**src/rtl/mips_pkg.sv**
```systemverilog
// Shared types and defaults for the MIPS-R2000 fetch pipeline.
// Holds the prefetch queue entry layout and reset/vector addresses.
package mips_pkg;

    localparam int          XLEN       = 32;
    localparam logic [31:0] NOP_INST   = 32'h0000_0000;
    localparam logic [31:0] RESET_PC   = 32'h0040_0000;
    localparam logic [31:0] EXC_VECTOR = 32'h8000_0180;

    typedef struct packed {
        logic [XLEN-1:0] pc;
        logic [XLEN-1:0] inst;
    } fetch_entry_t;

endpackage

```
**src/rtl/fetch_fifo.sv**
```systemverilog
// Synchronous FIFO of fetch entries with flush.
// Pointers carry one extra wrap bit; head is read straight from storage.
module fetch_fifo
    import mips_pkg::*;
#(
    parameter int DEPTH = 4
) (
    input  logic                   clk,
    input  logic                   rst,
    input  logic                   flush,
    input  logic                   push,
    input  fetch_entry_t           wdata,
    input  logic                   pop,
    output fetch_entry_t           rdata,
    output logic [$clog2(DEPTH):0] count,
    output logic                   full,
    output logic                   empty
);

    localparam int AW = $clog2(DEPTH);

    fetch_entry_t mem [DEPTH];
    logic [AW:0]  wr_ptr;
    logic [AW:0]  rd_ptr;
    logic         do_push;
    logic         do_pop;

    assign empty = (wr_ptr == rd_ptr);
    assign full  = (wr_ptr[AW] != rd_ptr[AW]) &&
                   (wr_ptr[AW-1:0] == rd_ptr[AW-1:0]);
    assign count = wr_ptr - rd_ptr;
    assign rdata = mem[rd_ptr[AW-1:0]];

    assign do_push = push && !full && !flush;
    assign do_pop  = pop && !empty && !flush;

    // Pointer update; flush empties the queue in one cycle.
    always_ff @(posedge clk or posedge rst) begin
        if (rst) begin
            wr_ptr <= '0;
            rd_ptr <= '0;
        end else if (flush) begin
            wr_ptr <= '0;
            rd_ptr <= '0;
        end else begin
            if (do_push) wr_ptr <= wr_ptr + 1'b1;
            if (do_pop)  rd_ptr <= rd_ptr + 1'b1;
        end
    end

    // Entry storage, written at the tail.
    always_ff @(posedge clk) begin
        if (do_push) mem[wr_ptr[AW-1:0]] <= wdata;
    end

endmodule

```
**src/rtl/fetch_prefetch_unit.sv**
```systemverilog
// Instruction fetch stage with prefetch queue and redirect flush.
// Requests are credit-limited so the queue can never overflow.
module fetch_prefetch_unit #(
    parameter int              XLEN       = mips_pkg::XLEN,
    parameter int              DEPTH      = 4,
    parameter int              MAX_OUTST  = 2,
    parameter logic [XLEN-1:0] RESET_PC   = mips_pkg::RESET_PC,
    parameter logic [XLEN-1:0] EXC_VECTOR = mips_pkg::EXC_VECTOR
) (
    input  logic            clk,
    input  logic            rst,
    input  logic            hold_pc,
    input  logic            hold_if,
    input  logic            br,
    input  logic [XLEN-1:0] pc_branch,
    input  logic            except,
    output logic            imem_req,
    output logic [XLEN-1:0] imem_addr,
    input  logic            imem_ready,
    input  logic            imem_rvalid,
    input  logic [XLEN-1:0] imem_rdata,
    output logic            if_valid,
    output logic [XLEN-1:0] pc_out,
    output logic [XLEN-1:0] inst_out
);

    import mips_pkg::*;

    localparam int          AW  = $clog2(DEPTH);
    localparam int          CW  = AW + 2;
    localparam logic [AW:0] ONE = (AW+1)'(1);

    logic [XLEN-1:0] fetch_pc;
    logic [XLEN-1:0] resp_pc;
    logic [XLEN-1:0] target;
    logic [AW:0]     outst;
    logic [AW:0]     outst_next;
    logic [AW:0]     discard;
    logic [AW:0]     q_count;
    logic [CW-1:0]   inflight;
    logic            q_full;
    logic            q_empty;
    logic            redirect;
    logic            accept;
    logic            resp;
    logic            push;
    logic            pop;
    fetch_entry_t    wentry;
    fetch_entry_t    head;

    assign redirect = except | br;
    assign target   = except ? EXC_VECTOR
                             : (pc_branch & ~XLEN'(3));

    assign inflight = CW'(q_count) + CW'(outst);

    // A stray response with nothing outstanding is ignored.
    assign resp   = imem_rvalid && (outst != '0);
    assign accept = imem_req && imem_ready;
    assign push   = resp && (discard == '0) && !redirect;
    assign pop    = if_valid && !hold_if;
    assign wentry = '{pc: resp_pc, inst: imem_rdata};

    assign imem_addr = fetch_pc;

    // Issue gate: slot limit plus queue credit.
    always_comb begin
        imem_req = 1'b0;
        if (!rst && !hold_pc && !redirect &&
            (outst < (AW+1)'(MAX_OUTST)) &&
            (inflight < CW'(DEPTH)) && !q_full)
            imem_req = 1'b1;
    end

    // Outstanding count after this cycle's accept and response.
    always_comb begin
        outst_next = outst;
        if (accept) outst_next = outst_next + ONE;
        if (resp)   outst_next = outst_next - ONE;
    end

    // Head presentation; empty queue shows a NOP at PC 0.
    always_comb begin
        if_valid = !q_empty;
        pc_out   = '0;
        inst_out = NOP_INST;
        if (!q_empty) begin
            pc_out   = head.pc;
            inst_out = head.inst;
        end
    end

    // Fetch PC, response PC and in-flight bookkeeping.
    always_ff @(posedge clk or posedge rst) begin
        if (rst) begin
            fetch_pc <= RESET_PC;
            resp_pc  <= RESET_PC;
            outst    <= '0;
            discard  <= '0;
        end else begin
            outst <= outst_next;
            if (redirect) begin
                fetch_pc <= target;
                resp_pc  <= target;
                discard  <= outst_next;
            end else begin
                if (accept)
                    fetch_pc <= fetch_pc + XLEN'(4);
                if (push)
                    resp_pc <= resp_pc + XLEN'(4);
                if (resp && (discard != '0))
                    discard <= discard - ONE;
            end
        end
    end

    fetch_fifo #(
        .DEPTH (DEPTH)
    ) u_fifo (
        .clk   (clk),
        .rst   (rst),
        .flush (redirect),
        .push  (push),
        .wdata (wentry),
        .pop   (pop),
        .rdata (head),
        .count (q_count),
        .full  (q_full),
        .empty (q_empty)
    );

endmodule
```
**config.mk**
```make
export PLATFORM = asap7
export DESIGN_NAME = fetch_prefetch_unit
export DESIGN_NICKNAME = d
export VERILOG_FILES = /design/src/rtl/mips_pkg.sv /design/src/rtl/fetch_fifo.sv /design/src/rtl/fetch_prefetch_unit.sv
export SDC_FILE = /design/constraint.sdc
export NUM_CORES = 1
export LEC_CHECK = 0
export ABC_CLOCK_PERIOD_IN_PS = 460
export BUFFER_PORTS_ARGS = -buffer_cell BUFx2_ASAP7_75t_R
export CAP_MARGIN = 20
export CORE_ASPECT_RATIO = 0.8
export CORE_MARGIN = 1
export CORE_UTILIZATION = 60
export CORNER = TC
export CTS_CLUSTER_DIAMETER = 15
export DETAILED_ROUTE_END_ITERATION = 6
export GPL_ROUTABILITY_DRIVEN = 0
export PLACE_DENSITY = 0.83
export SYNTH_ARGS = -nofsm -noshare
export SYNTH_HDL_FRONTEND = slang
export SYNTH_SLANG_ARGS = --single-unit
```
**constraint.sdc**
```tcl
# times in ps, capacitances in fF
create_clock -name clk -period 460 [get_ports clk]
set_clock_uncertainty 10 [all_clocks]
set_input_delay 115 -clock clk [delete_from_list [all_inputs] [get_ports clk]]
set_output_delay 115 -clock clk [all_outputs]
set_load 5 [all_outputs]
```
# Word-level counts from Yosys, hierarchy flattened
# Memories as Yosys holds them, arrays and structs flattened.
# Cells that the tools add are included.
# Widths: inputs -> output; s select.
# word_totals
reg_bits,76
memories,1
ramBits,256
out_inout_bits,98
# memory_table
name,words,word_bits,rd,rd_clocked_by_memory_dff,write_ports,line_no,text
u_fifo.mem,4,64,1,0,1,fetch_fifo.sv:22,fetch_entry_t mem [DEPTH];
# op_classes
muxes,18
bitwise,1
eq_ne,3
magnitude_cmp,2
n_addsub,9
reduce_logical,30
# op_table
operator,n
$mux 32,7
$add 32x3->32 const B,2
$mux 3,8
$logic_and 1x1->1,16
$reduce_bool 2->1,5
$add 3x1->3 const B,3
$logic_not 1->1,6
$reduce_bool 3->1,2
$sub 3x1->3 const B,2
$add 3x3->4,1
$lt 4x3->1 const B,1
$eq 3x3->1,1
$logic_not 3->1,1
$lt 3x2->1 const B,1
$mux 1,3
$sub 3x3->3,1
$eq 2x2->1,1
$ne 1x1->1,1
$or 1x1->1,1

# Longest topological paths before layout
# Gate-level depths: netlist of the first run.
# depth
ltp_word,12
depth_mapped,11

# By module
# Synthesis of the first run repeated with hierarchy kept, for this count alone.
# unflattened
cells_unflattened,1994
area_unflattened_um2,255.369
# by_module_without_submodules
mod,cells_per_inst,area_per_inst_um2,seq_area_each_um2,instances
fetch_fifo,1406,180.982,76.924,1
fetch_prefetch_unit,588,74.387,25.019,1

# Least setup slack after synthesis of the first run
# OpenSTA, ideal clock, no wires.
# synth_timing
path_type,in2out
startpoint,input br
endpoint,output imem_req
slack_ps,51.9
path_stages,6
arrival_ps,283.1
n_path_buf,2
t_required_ps,335.0
cell_sequence,BUFx3 OR2x2 BUFx2 OR4x1 NOR2x1 AND2x2
# synth_via
elab_chain_cells,7
# synth_lines
element,line_no,text
"start, declared",fetch_prefetch_unit.sv:14,"input logic br,"
$or 1x1->1,fetch_prefetch_unit.sv:51,assign redirect = except | br;
$logic_not 1->1,fetch_prefetch_unit.sv:69,if (!rst && !hold_pc && !redirect &&
$logic_and 1x1->1 (2 in series),fetch_prefetch_unit.sv:69,
$logic_and 1x1->1,fetch_prefetch_unit.sv:70,(outst < (AW+1)'(MAX_OUTST)) &&
$logic_and 1x1->1,fetch_prefetch_unit.sv:71,(inflight < CW'(DEPTH)) && !q_full)
$mux 1,fetch_prefetch_unit.sv:69,
"end, declared",fetch_prefetch_unit.sv:17,"output logic imem_req,"
# No other way between the ends.

# Worst setup path after layout of the first run
# layout_timing
startpoint,register u_fifo.rd_ptr[1]
endpoint,output inst_out[17]
# layout_via
elab_chain_cells,2
word_cells_on_any_way,3
classes_between,eq/ne (1); mux (1); memory (1)
# layout_lines
element,line_no,text
"start, declared",fetch_fifo.sv:24,logic [AW:0] rd_ptr;
"start signal, assigned",fetch_fifo.sv:47,if (do_pop) rd_ptr <= rd_ptr + 1'b1;
$mem_v2 4x64 or $eq 3x3->1 (tied branches),-,
$mux 32 (*),fetch_prefetch_unit.sv:87,if (!q_empty) begin
"end, declared",fetch_prefetch_unit.sv:24,output logic [XLEN-1:0] inst_out
# Mark *: on every way between the ends. The rest lies on a longest branch, timed or not.

==> impl_metrics.toml, run 1 <==
[clock_network]
cts.sinks = 320
path_clk_slew_ps = 18
htree_levels = 1
clk_latency_ps = 90
cts_hold_buf = 0
clock_path_buffers = 3
cts_made_buffers = 18
clk_root_buffer_cell = "BUFx8"
cts_tree = "built"

[place]
hpwl_um = 3330
post-place-ws_ps = 30.6
io_buffers = 163
place_area_um2 = 252

[timing]
worst_slack_ps = -43.5
fmax_ghz = 1.99
post-route-period-util = 1.09
rsz0062_at_grt = "yes"
maxSlewViolCount = 0
min_period_ps = 504
fin_tns_setup_ps = -984
hold_viol_final = 0
setup_viol = 63
slew_headroom = 0.513
tightest_slew_ps = 156

[cells_and_area]
multi_input_area_um2 = 121
area_growth_pct = 12.6
regArea_um2 = 99.6
finalInstanceArea_um2 = 271
nFillCells = 1915
antenna_cells = 0
layout.nets = 2103
drive_above_1_share = 0.360
final_util = 0.692

[drt]
routed_wl_um = 5180
drt-pass1-iter-count = 5
routedWlPerCell_um = 2.39
via_count = 17400
final_antenna_net_count = 0
initialDrtViolationCount = 605
drc = 0
via_per_inst = 7.99

[floorplan]
die_area_um2 = 485
row_count = 65
start_util = 0.614
ios = 170
die_h_um = 19.9
core_um2 = 391
die_w_um = 24.4

[status]
status = "complete, but fails checks"
violations = "setup timing"

[synthesis]
yosysSeqAreaShare = 0.415
synthCells = 1863
async_flop_share = 0.225
netlist_top_cells_area = "DFFHQNx1, DFFASRHQNx1, NAND2x1"
synth.top_cell.area_share = 0.301
synth_warnings = 1
netlist_area_um2 = 240
synth_cell_types = 41
ys_ff_latch = 320
synthFlopType = "DFFHQNx1"
yosysTopAreaCell = "DFFHQNx1"
syn_area_per_cell_um2 = 0.129

[global_routing]
grt_max_degree = 89
first_global_vias = 15900
grt_overflow = 0
grt_first_pass_wirelength_um = 7960
grtUsageTotal = 0.125

[power_and_ir_drop]
leakage_nw = 280
power.total_mw = 2.37
irDropWorstVdd_mv = 4.39
power_density_nw_per_um2 = 8770

[setup_path]
cp-start-kind = "register"
cp-end-kind = "output port"
crit_fanout = 66
crit_type = "reg2out"
worstPathArrival_ps = 379
crit_required_ps = 335

[worst_hold_path]
hold_path.class = "in2reg"

[flow_run]
maxCapViolations = 0
worst max-delay path, cell delays in order (launching register included):
cell	delay [ps]
DFFASRHQNx1	71
BUFx6f	34
BUFx16f	29
NAND2x1	36
OA211x2	32
OA21x2	23
BUFx6f	19
Yosys cell counts, types with 2 or more instances:
cell type / count
AND2x2: 134
AND3x1: 17
AND4x1: 3
AND5x1: 3
AND5x2: 2
AO211x2: 2
AO21x1: 172
AO221x1: 5
AO22x1: 4
AO32x1: 22
AOI211x1: 5
AOI21x1: 62
AOI22x1: 31
BUFx2: 149
BUFx3: 13
BUFx6f: 2
DFFASRHQNx1: 72
DFFHQNx1: 248
INVx1: 181
NAND2x1: 229
NAND3x1: 2
NOR2x1: 78
NOR3x1: 5
OA211x2: 132
OA21x2: 146
OA22x2: 2
OAI21x1: 23
OAI22x1: 2
OR2x2: 17
OR3x1: 35
OR4x1: 26
OR5x1: 19
XNOR2x2: 8
XOR2x2: 5
kinds of logic after synthesis:
logic type | synth area share
fa+ha+maj | 0.000849
other cells | 0.000364
simple gates | 0.216
compound gates | 0.275
buf+inv | 0.0841
flops | 0.415
xor+xnor | 0.00868
per-stage QoR:
step                std cells  hold WS [ps]
floorplan                1937          42.1
global placement         2111          43.2
detailed placement       2111          43.7
CTS                      2156          35.5
global route             2172          34.5
finish                   2172          38.1
cells in the final DEF (no fill, tap or decap), types with 3 or more instances in the layout:
cell type / n
AND3x1: 16
DFFHQNx1: 248
AOI211x1: 5
AO22x1: 4
OA211x2: 132
OAI21x1: 23
OR3x1: 35
OA21x2: 146
NOR3x1: 5
TIEHIx1: 72
BUFx2: 102
NAND2x1: 218
BUFx12f: 9
OR2x2: 17
XNOR2x2: 8
DFFASRHQNx1: 72
AOI21x1: 62
OR5x1: 19
BUFx16f: 20
OR4x1: 26
INVx1: 177
AO32x1: 22
XOR2x2: 5
INVx6: 3
BUFx3: 38
NAND2x2: 11
BUFx8: 4
TIELOx1: 4
AND5x1: 3
AND4x1: 3
AOI22x1: 31
BUFx10: 9
AO221x1: 5
AND2x2: 134
AO21x1: 172
INVx2: 3
BUFx6f: 78
NOR2x1: 78
path summary, 6_finish.rpt:
path	from	to	slack, ps	cells past startpoint
setup / recovery	u_fifo.rd_ptr[1]$_DFFE_PP0P_	inst_out[17]	-44	6
hold / removal	pc_branch[15]	imem_addr[15]$_DFFE_PP0P_	38	2
setup reg to reg	u_fifo.rd_ptr[1]$_DFFE_PP0P_	imem_addr[20]$_DFFE_PP0P_	29	9
hold reg to reg	u_fifo.mem[1][48]$_DFFE_PP_	u_fifo.mem[1][48]$_DFFE_PP_	43	1
max in group asynchronous	rst	u_fifo.wr_ptr[1]$_DFFE_PP0P_	266	3
min in group asynchronous	rst	imem_addr[29]$_DFFE_PP0P_	49	2
layout make-up:
type	count	share of cell area
Inverter	181	0.0298
Clock inverter	4	0.00151
Multi-Input combinational cell	1196	0.448
Timing Repair Buffer	236	0.0994
Tie cell	76	0.0123
Tap cell	130	0.0140
Clock buffer	28	0.0270
Sequential cell	320	0.368
Timing Repair inverter	1	0.000431
metal layers:
| metal | global-route usage | vias up | wire (um) |
|---|---|---|---|
| M1 | - | 6548 | - |
| M2 | 0.313 | 9394 | 1900 |
| M3 | 0.246 | 1272 | 2450 |
| M4 | 0.0263 | 142 | 676 |
| M5 | 0.0225 | 2 | 158 |
| M6 | 0 | 0 | 0 |
| M7 | 0 | - | 0 |
registers in the layout, summed over array words and instances (netlist names):
name,cells
u_fifo.wr_ptr,3
outst,3
u_fifo.mem,248
imem_addr,30
u_fifo.rd_ptr,3
discard,3
resp_pc,30
report_power, final:
part	leakage [nW]	total [mW]	internal (mW)	switching, mW
Sequential	65.4	1.13	0.995	0.131
Clock	11.8	0.631	0.338	0.292
Combinational	203	0.618	0.353	0.264
what timing repair did:
item,CTS,global route
gates resized for setup,159,105
pin swaps,24,20
setup endpoints to repair,64,63
cloned,2,9
setup buffers,11,7
Power figures use the tool's default switching activity.
==> run 2: changes to the inputs <==
--- a/config.mk
+++ b/config.mk
@@ -16,6 +16,7 @@
 export DETAILED_ROUTE_END_ITERATION = 6
 export GPL_ROUTABILITY_DRIVEN = 0
 export PLACE_DENSITY = 0.83
+export RECOVER_POWER = 50
 export SYNTH_ARGS = -nofsm -noshare
 export SYNTH_HDL_FRONTEND = slang
 export SYNTH_SLANG_ARGS = --single-unit
==> run 2 against run 1 <==
Net effect: the flow still finishes with violations (setup timing); register-to-register slack gained 2 ps; via count increased by 0.28%; routed wire length about the same; non-clock buffer count is the same; sequential share of layout area about the same; die area unchanged; worst setup slack gained 0.40 ps; clock-buffer cell count unchanged; hold slack lost 0.65 ps; design area hardly changed; power about the same; utilization about the same.
==> impl_metrics.toml, run 2 (same netlist as run 1, synthesis figures left out) <==
[global_routing]
use_m2 = 0.313
grt_overflow = 0
grt_max_degree = 89
grtUsageTotal = 0.125
grt_first_pass_wirelength_um = 7960
globalRoutem4Util = 0.0263
grt_busiest_layer = "M2"
first_global_vias = 15900
m3_usage = 0.246

[cells_and_area]
final_util = 0.691
nFillCells = 1918
antenna_cells = 0
layout_common_cells = "DFFHQNx1, NAND2x1, INVx1"
drive_above_1_share = 0.360
final_cells = 2172
layout.nets = 2103
largest_reg_flops = 248
final_common_cell = "DFFHQNx1"
finalInstanceArea_um2 = 271
area_growth_pct = 12.6

[timing]
maxSlewViolCount = 0
tightest_slew_ps = 289
min_period_ps = 503
hold_viol_final = 0
fmax_ghz = 1.99
rsz0062_at_grt = "yes"
post-route-period-util = 1.09
worst_slack_ps = -43.1
slew_headroom = 0.0964
setup_viol = 63

[power_and_ir_drop]
switching_share = 0.289
clkPwrFrac = 0.266
p_switching_mw = 0.687
irDropWorstVdd_mv = 4.39
power_density_nw_per_um2 = 8770
comb_power_share = 0.260
leakage_nw = 280
p_int_mw = 1.69
power_frac_seq = 0.474
power.total_mw = 2.37

[place]
io_buffers = 163
dp.cells = 2111
hpwl_um = 3330
place_area_um2 = 252

[drt]
initialDrtViolationCount = 630
final_antenna_net_count = 0
via_per_inst = 8.01
drc = 0
routedWlPerCell_um = 2.39
wl_m3_um = 2450
routed_wl_um = 5180
m4_length_um = 681
via_count = 17400
drt-pass1-iter-count = 5
wl_m2_um = 1890

[setup_path]
cp-end-kind = "output port"
worstPathArrival_ps = 378
cp-startpoint = "u_fifo.rd_ptr[1]$_DFFE_PP0P_"
crit_fanout = 66
r2r_start = "u_fifo.rd_ptr[1]$_DFFE_PP0P_"
reg2reg_to = "imem_addr[20]$_DFFE_PP0P_"
crit_required_ps = 335
r2r_slack_ps = 31
crit_type = "reg2out"
cp-start-kind = "register"
reg2regPathDepth = 9

[status]
status = "complete, but fails checks"
violations = "setup timing"

[clock_network]
cts.sinks = 320
cts_made_buffers = 18
path_clk_slew_ps = 20
htree_levels = 1
cts_hold_buf = 0
clock_path_buffers = 3
clk_latency_ps = 90
clk_root_buffer_cell = "BUFx8"
cts_tree = "built"

[floorplan]
row_count = 65
die_w_um = 24.4
core_um2 = 391
ios = 170
die_h_um = 19.9
start_util = 0.614
die_area_um2 = 485

[worst_hold_path]
hold_path.class = "in2reg"
min_to = "imem_addr[11]$_DFFE_PP0P_"
whs_path_depth = 3
min_from = "pc_branch[11]"

[flow_run]
maxCapViolations = 0
==> run 2: cell count changes in the layout (fill, tap and decap cells not counted) <==
cell   before  now
BUFx2     102  104
INVx1     177  178
INVx2       3    2
BUFx3      38   36
==> run 2: timing repair <==
action,4_1_cts,5_1_grt
resized for setup,159,105
cloned,2,9
pin swaps,24,20
setup buffers,11,7
endpoints found under the setup margin,64,63
==> run 2: power by group through the flow <==
| stage | Clock, mW | Combinational (mW) | Sequential [mW] |
|---|---|---|---|
| finish | 0.630 | 0.617 | 1.13 |
| global route | 0.654 | 0.644 | 1.13 |
| CTS | 0.632 | 0.589 | 1.12 |
| detailed placement | 0 | 0.562 | 1.15 |
| global placement | 0 | 0.553 | 1.14 |
| floorplan | 0 | 0.497 | 1.13 |
==> run 2: worst max path at each step <==
stage	slack, ps	end
after floorplan	52	imem_req
after global placement	32	imem_addr[20]$_DFFE_PP0P_
after detailed placement	31	imem_addr[20]$_DFFE_PP0P_
after CTS	-8	imem_req
after global routing	-41	inst_out[17]
final	-43	inst_out[17]
==> run 2: final cells by class <==
cell class	instances	area, um2	share of cell area
Inverter	181	8.05	0.0297
Clock inverter	4	0.408	0.00151
Timing Repair Buffer	236	26.9	0.0993
Timing Repair inverter	1	0.117	0.000431
Sequential cell	320	99.6	0.368
Clock buffer	28	7.32	0.0270
Tap cell	130	3.79	0.0140
Tie cell	76	3.32	0.0123
Multi-Input combinational cell	1196	121	0.448
==> run 2: per-layer routing <==
layer,vias up,part of all wire
M5,2,0.032
M1,6548,-
M2,9407,0.36
M4,154,0.13
M6,0,0
M7,-,0
M3,1295,0.47
==> run 2: stage by stage <==
| step | hold WS (ps) | TNS, ps | worst slack (ps) |
|---|---|---|---|
| 4_1_cts | 35.5 | -120 | -7.69 |
| 5_1_grt | 34.5 | -1542 | -40.9 |
| 2_1_floorplan | 42.1 | 0 | 51.9 |
| 3_3_place_gp | 43.2 | 0 | 32.4 |
| 3_5_place_dp | 43.7 | 0 | 30.6 |
| 6_report | 37.4 | -958 | -43.1 |
==> run 2: worst max-delay path: stages (launching register included) <==
cell and delay, ps:
DFFASRHQNx1 70, BUFx6f 34, BUFx16f 29, NAND2x1 36, OA211x2 32, OA21x2 23
BUFx6f 19
==> run 3: changes to the inputs <==
--- a/config.mk
+++ b/config.mk
@@ -17,6 +17,7 @@
 export GPL_ROUTABILITY_DRIVEN = 0
 export PLACE_DENSITY = 0.83
 export RECOVER_POWER = 50
+export SKIP_CTS_REPAIR_TIMING = 1
 export SYNTH_ARGS = -nofsm -noshare
 export SYNTH_HDL_FRONTEND = slang
 export SYNTH_SLANG_ARGS = --single-unit
==> run 3 against run 2 <==
Net effect: the run still ends with setup timing unresolved; worst setup slack got worse by 3.8 ps; clock power barely moved; first-iteration DRC count fell by 6.8%; combinational power fell by 4.7%.
==> impl_metrics.toml, run 3 (same netlist as run 1, synthesis figures left out) <==
[floorplan]
row_count = 65
die_h_um = 19.9
core_um2 = 391
ios = 170
start_util = 0.614
die_area_um2 = 485
die_w_um = 24.4

[timing]
min_period_ps = 507
whs_ps = 37.5
fmax_ghz = 1.97
slew_headroom = 0.104
setup_viol = 63
post-route-period-util = 1.10
hold_viol_final = 0
worst_slack_ps = -46.9
rsz0062_at_grt = "yes"
fin_tns_setup_ps = -1264
maxSlewViolCount = 0
tightest_slew_ps = 287

[cells_and_area]
layout_common_cells = "DFFHQNx1, NAND2x1, INVx1"
antenna_cells = 0
nFillCells = 1985
layout.nets = 2101
final_common_cell = "DFFHQNx1"
area_growth_pct = 10.7
drive_above_1_share = 0.365
largest_reg_flops = 248
final_util = 0.680
final_cells = 2170

[power_and_ir_drop]
irDropWorstVdd_mv = 4.43
power_density_nw_per_um2 = 8830
leakage_nw = 263

[drt]
routedWlPerCell_um = 2.40
wl_m2_um = 1880
initialDrtViolationCount = 587
drc = 0
m4_length_um = 710
routed_wl_um = 5200
via_per_inst = 8.01
wl_m3_um = 2460
final_antenna_net_count = 0
drt-pass1-iter-count = 4
via_count = 17400

[place]
hpwl_um = 3330
post-place-ws_ps = 30.6
dp.cells = 2111
io_buffers = 163

[clock_network]
cts.sinks = 320
clock_path_buffers = 3
clk_latency_ps = 90
cts_made_buffers = 18
htree_levels = 1
path_clk_slew_ps = 20
cts_tree = "built"
clk_root_buffer_cell = "BUFx8"

[worst_hold_path]
hold_path.class = "in2reg"
min_to = "imem_addr[11]$_DFFE_PP0P_"
min_from = "pc_branch[11]"
whs_path_depth = 3

[setup_path]
critPathTopFamily = "compound AO/OA/AOI/OAI gates"
critical-path-slowest-cell = "DFFASRHQNx1"
worstPathArrival_ps = 382
cp-start-kind = "register"
timing.critical_path.cells = "BUFx6f, BUFx12f, OA211x2, OA21x2, BUFx2"
critPathBufInv = 3
crit_required_ps = 335
crit_type = "reg2out"
reg2regPathDepth = 10
r2r_slack_ps = 25
reg2reg_to = "imem_addr[20]$_DFFE_PP0P_"
r2r_start = "u_fifo.wr_ptr[1]$_DFFE_PP0P_"
cp-end-kind = "output port"
cpPeakStageDelay_ps = 72
crit_fanout = 64

[global_routing]
first_global_vias = 15800
grt_overflow = 0
grt_max_degree = 89
grt_first_pass_wirelength_um = 7870
grtUsageTotal = 0.123

[status]
violations = "setup timing"
status = "complete, but fails checks"

[flow_run]
maxCapViolations = 0
==> run 3: metal layers <==
layer | global-route usage | share of wire
M2 | 0.311 | 0.36
M3 | 0.242 | 0.47
M4 | 0.0258 | 0.14
M5 | 0.0214 | 0.029
M6 | 0 | 0
M7 | 0 | 0
==> run 3: worst min-delay path, delay by kind of cell <==
family	cells	cell delay (ps)
compound gates	2	20
buf+inv	1	17
==> run 3: how the worst max path moves through the flow <==
stage                            startpoint                        end  slack [ps]  cells after the start
2_1_floorplan                            br                   imem_req          52                      6
3_3_place_gp                             br  imem_addr[20]$_DFFE_PP0P_          32                      7
3_5_place_dp                             br  imem_addr[20]$_DFFE_PP0P_          31                      7
4_1_cts        u_fifo.wr_ptr[1]$_DFFE_PP0P_                   imem_req         -56                      6
5_1_grt        u_fifo.rd_ptr[1]$_DFFE_PP0P_               inst_out[30]         -49                      5
6_report       u_fifo.rd_ptr[1]$_DFFE_PP0P_               inst_out[30]         -47                      5
==> run 3: per-stage QoR <==
step / power [mW] / instance area, um2
floorplan: 1.62 / 244
CTS: 2.32 / 260
global route: 2.41 / 266
detailed placement: 1.71 / 252
finish: 2.35 / 266
global placement: 1.70 / 252
==> run 3: layout make-up <==
type,count,area [um2],share of cell area
clock buffers,28,7.32,0.0275
well taps,130,3.79,0.0143
tie cells,76,3.32,0.0125
multi-input cells,1196,122,0.458
clock inverters,4,0.408,0.00153
repair buffers,235,21.8,0.0819
flip-flops and latches,320,99.6,0.374
inverters,181,7.99,0.0300
==> run 3: report_power, final <==
group	internal, mW	switching (mW)
combinational	0.330	0.257
clock	0.338	0.294
sequential	0.995	0.135
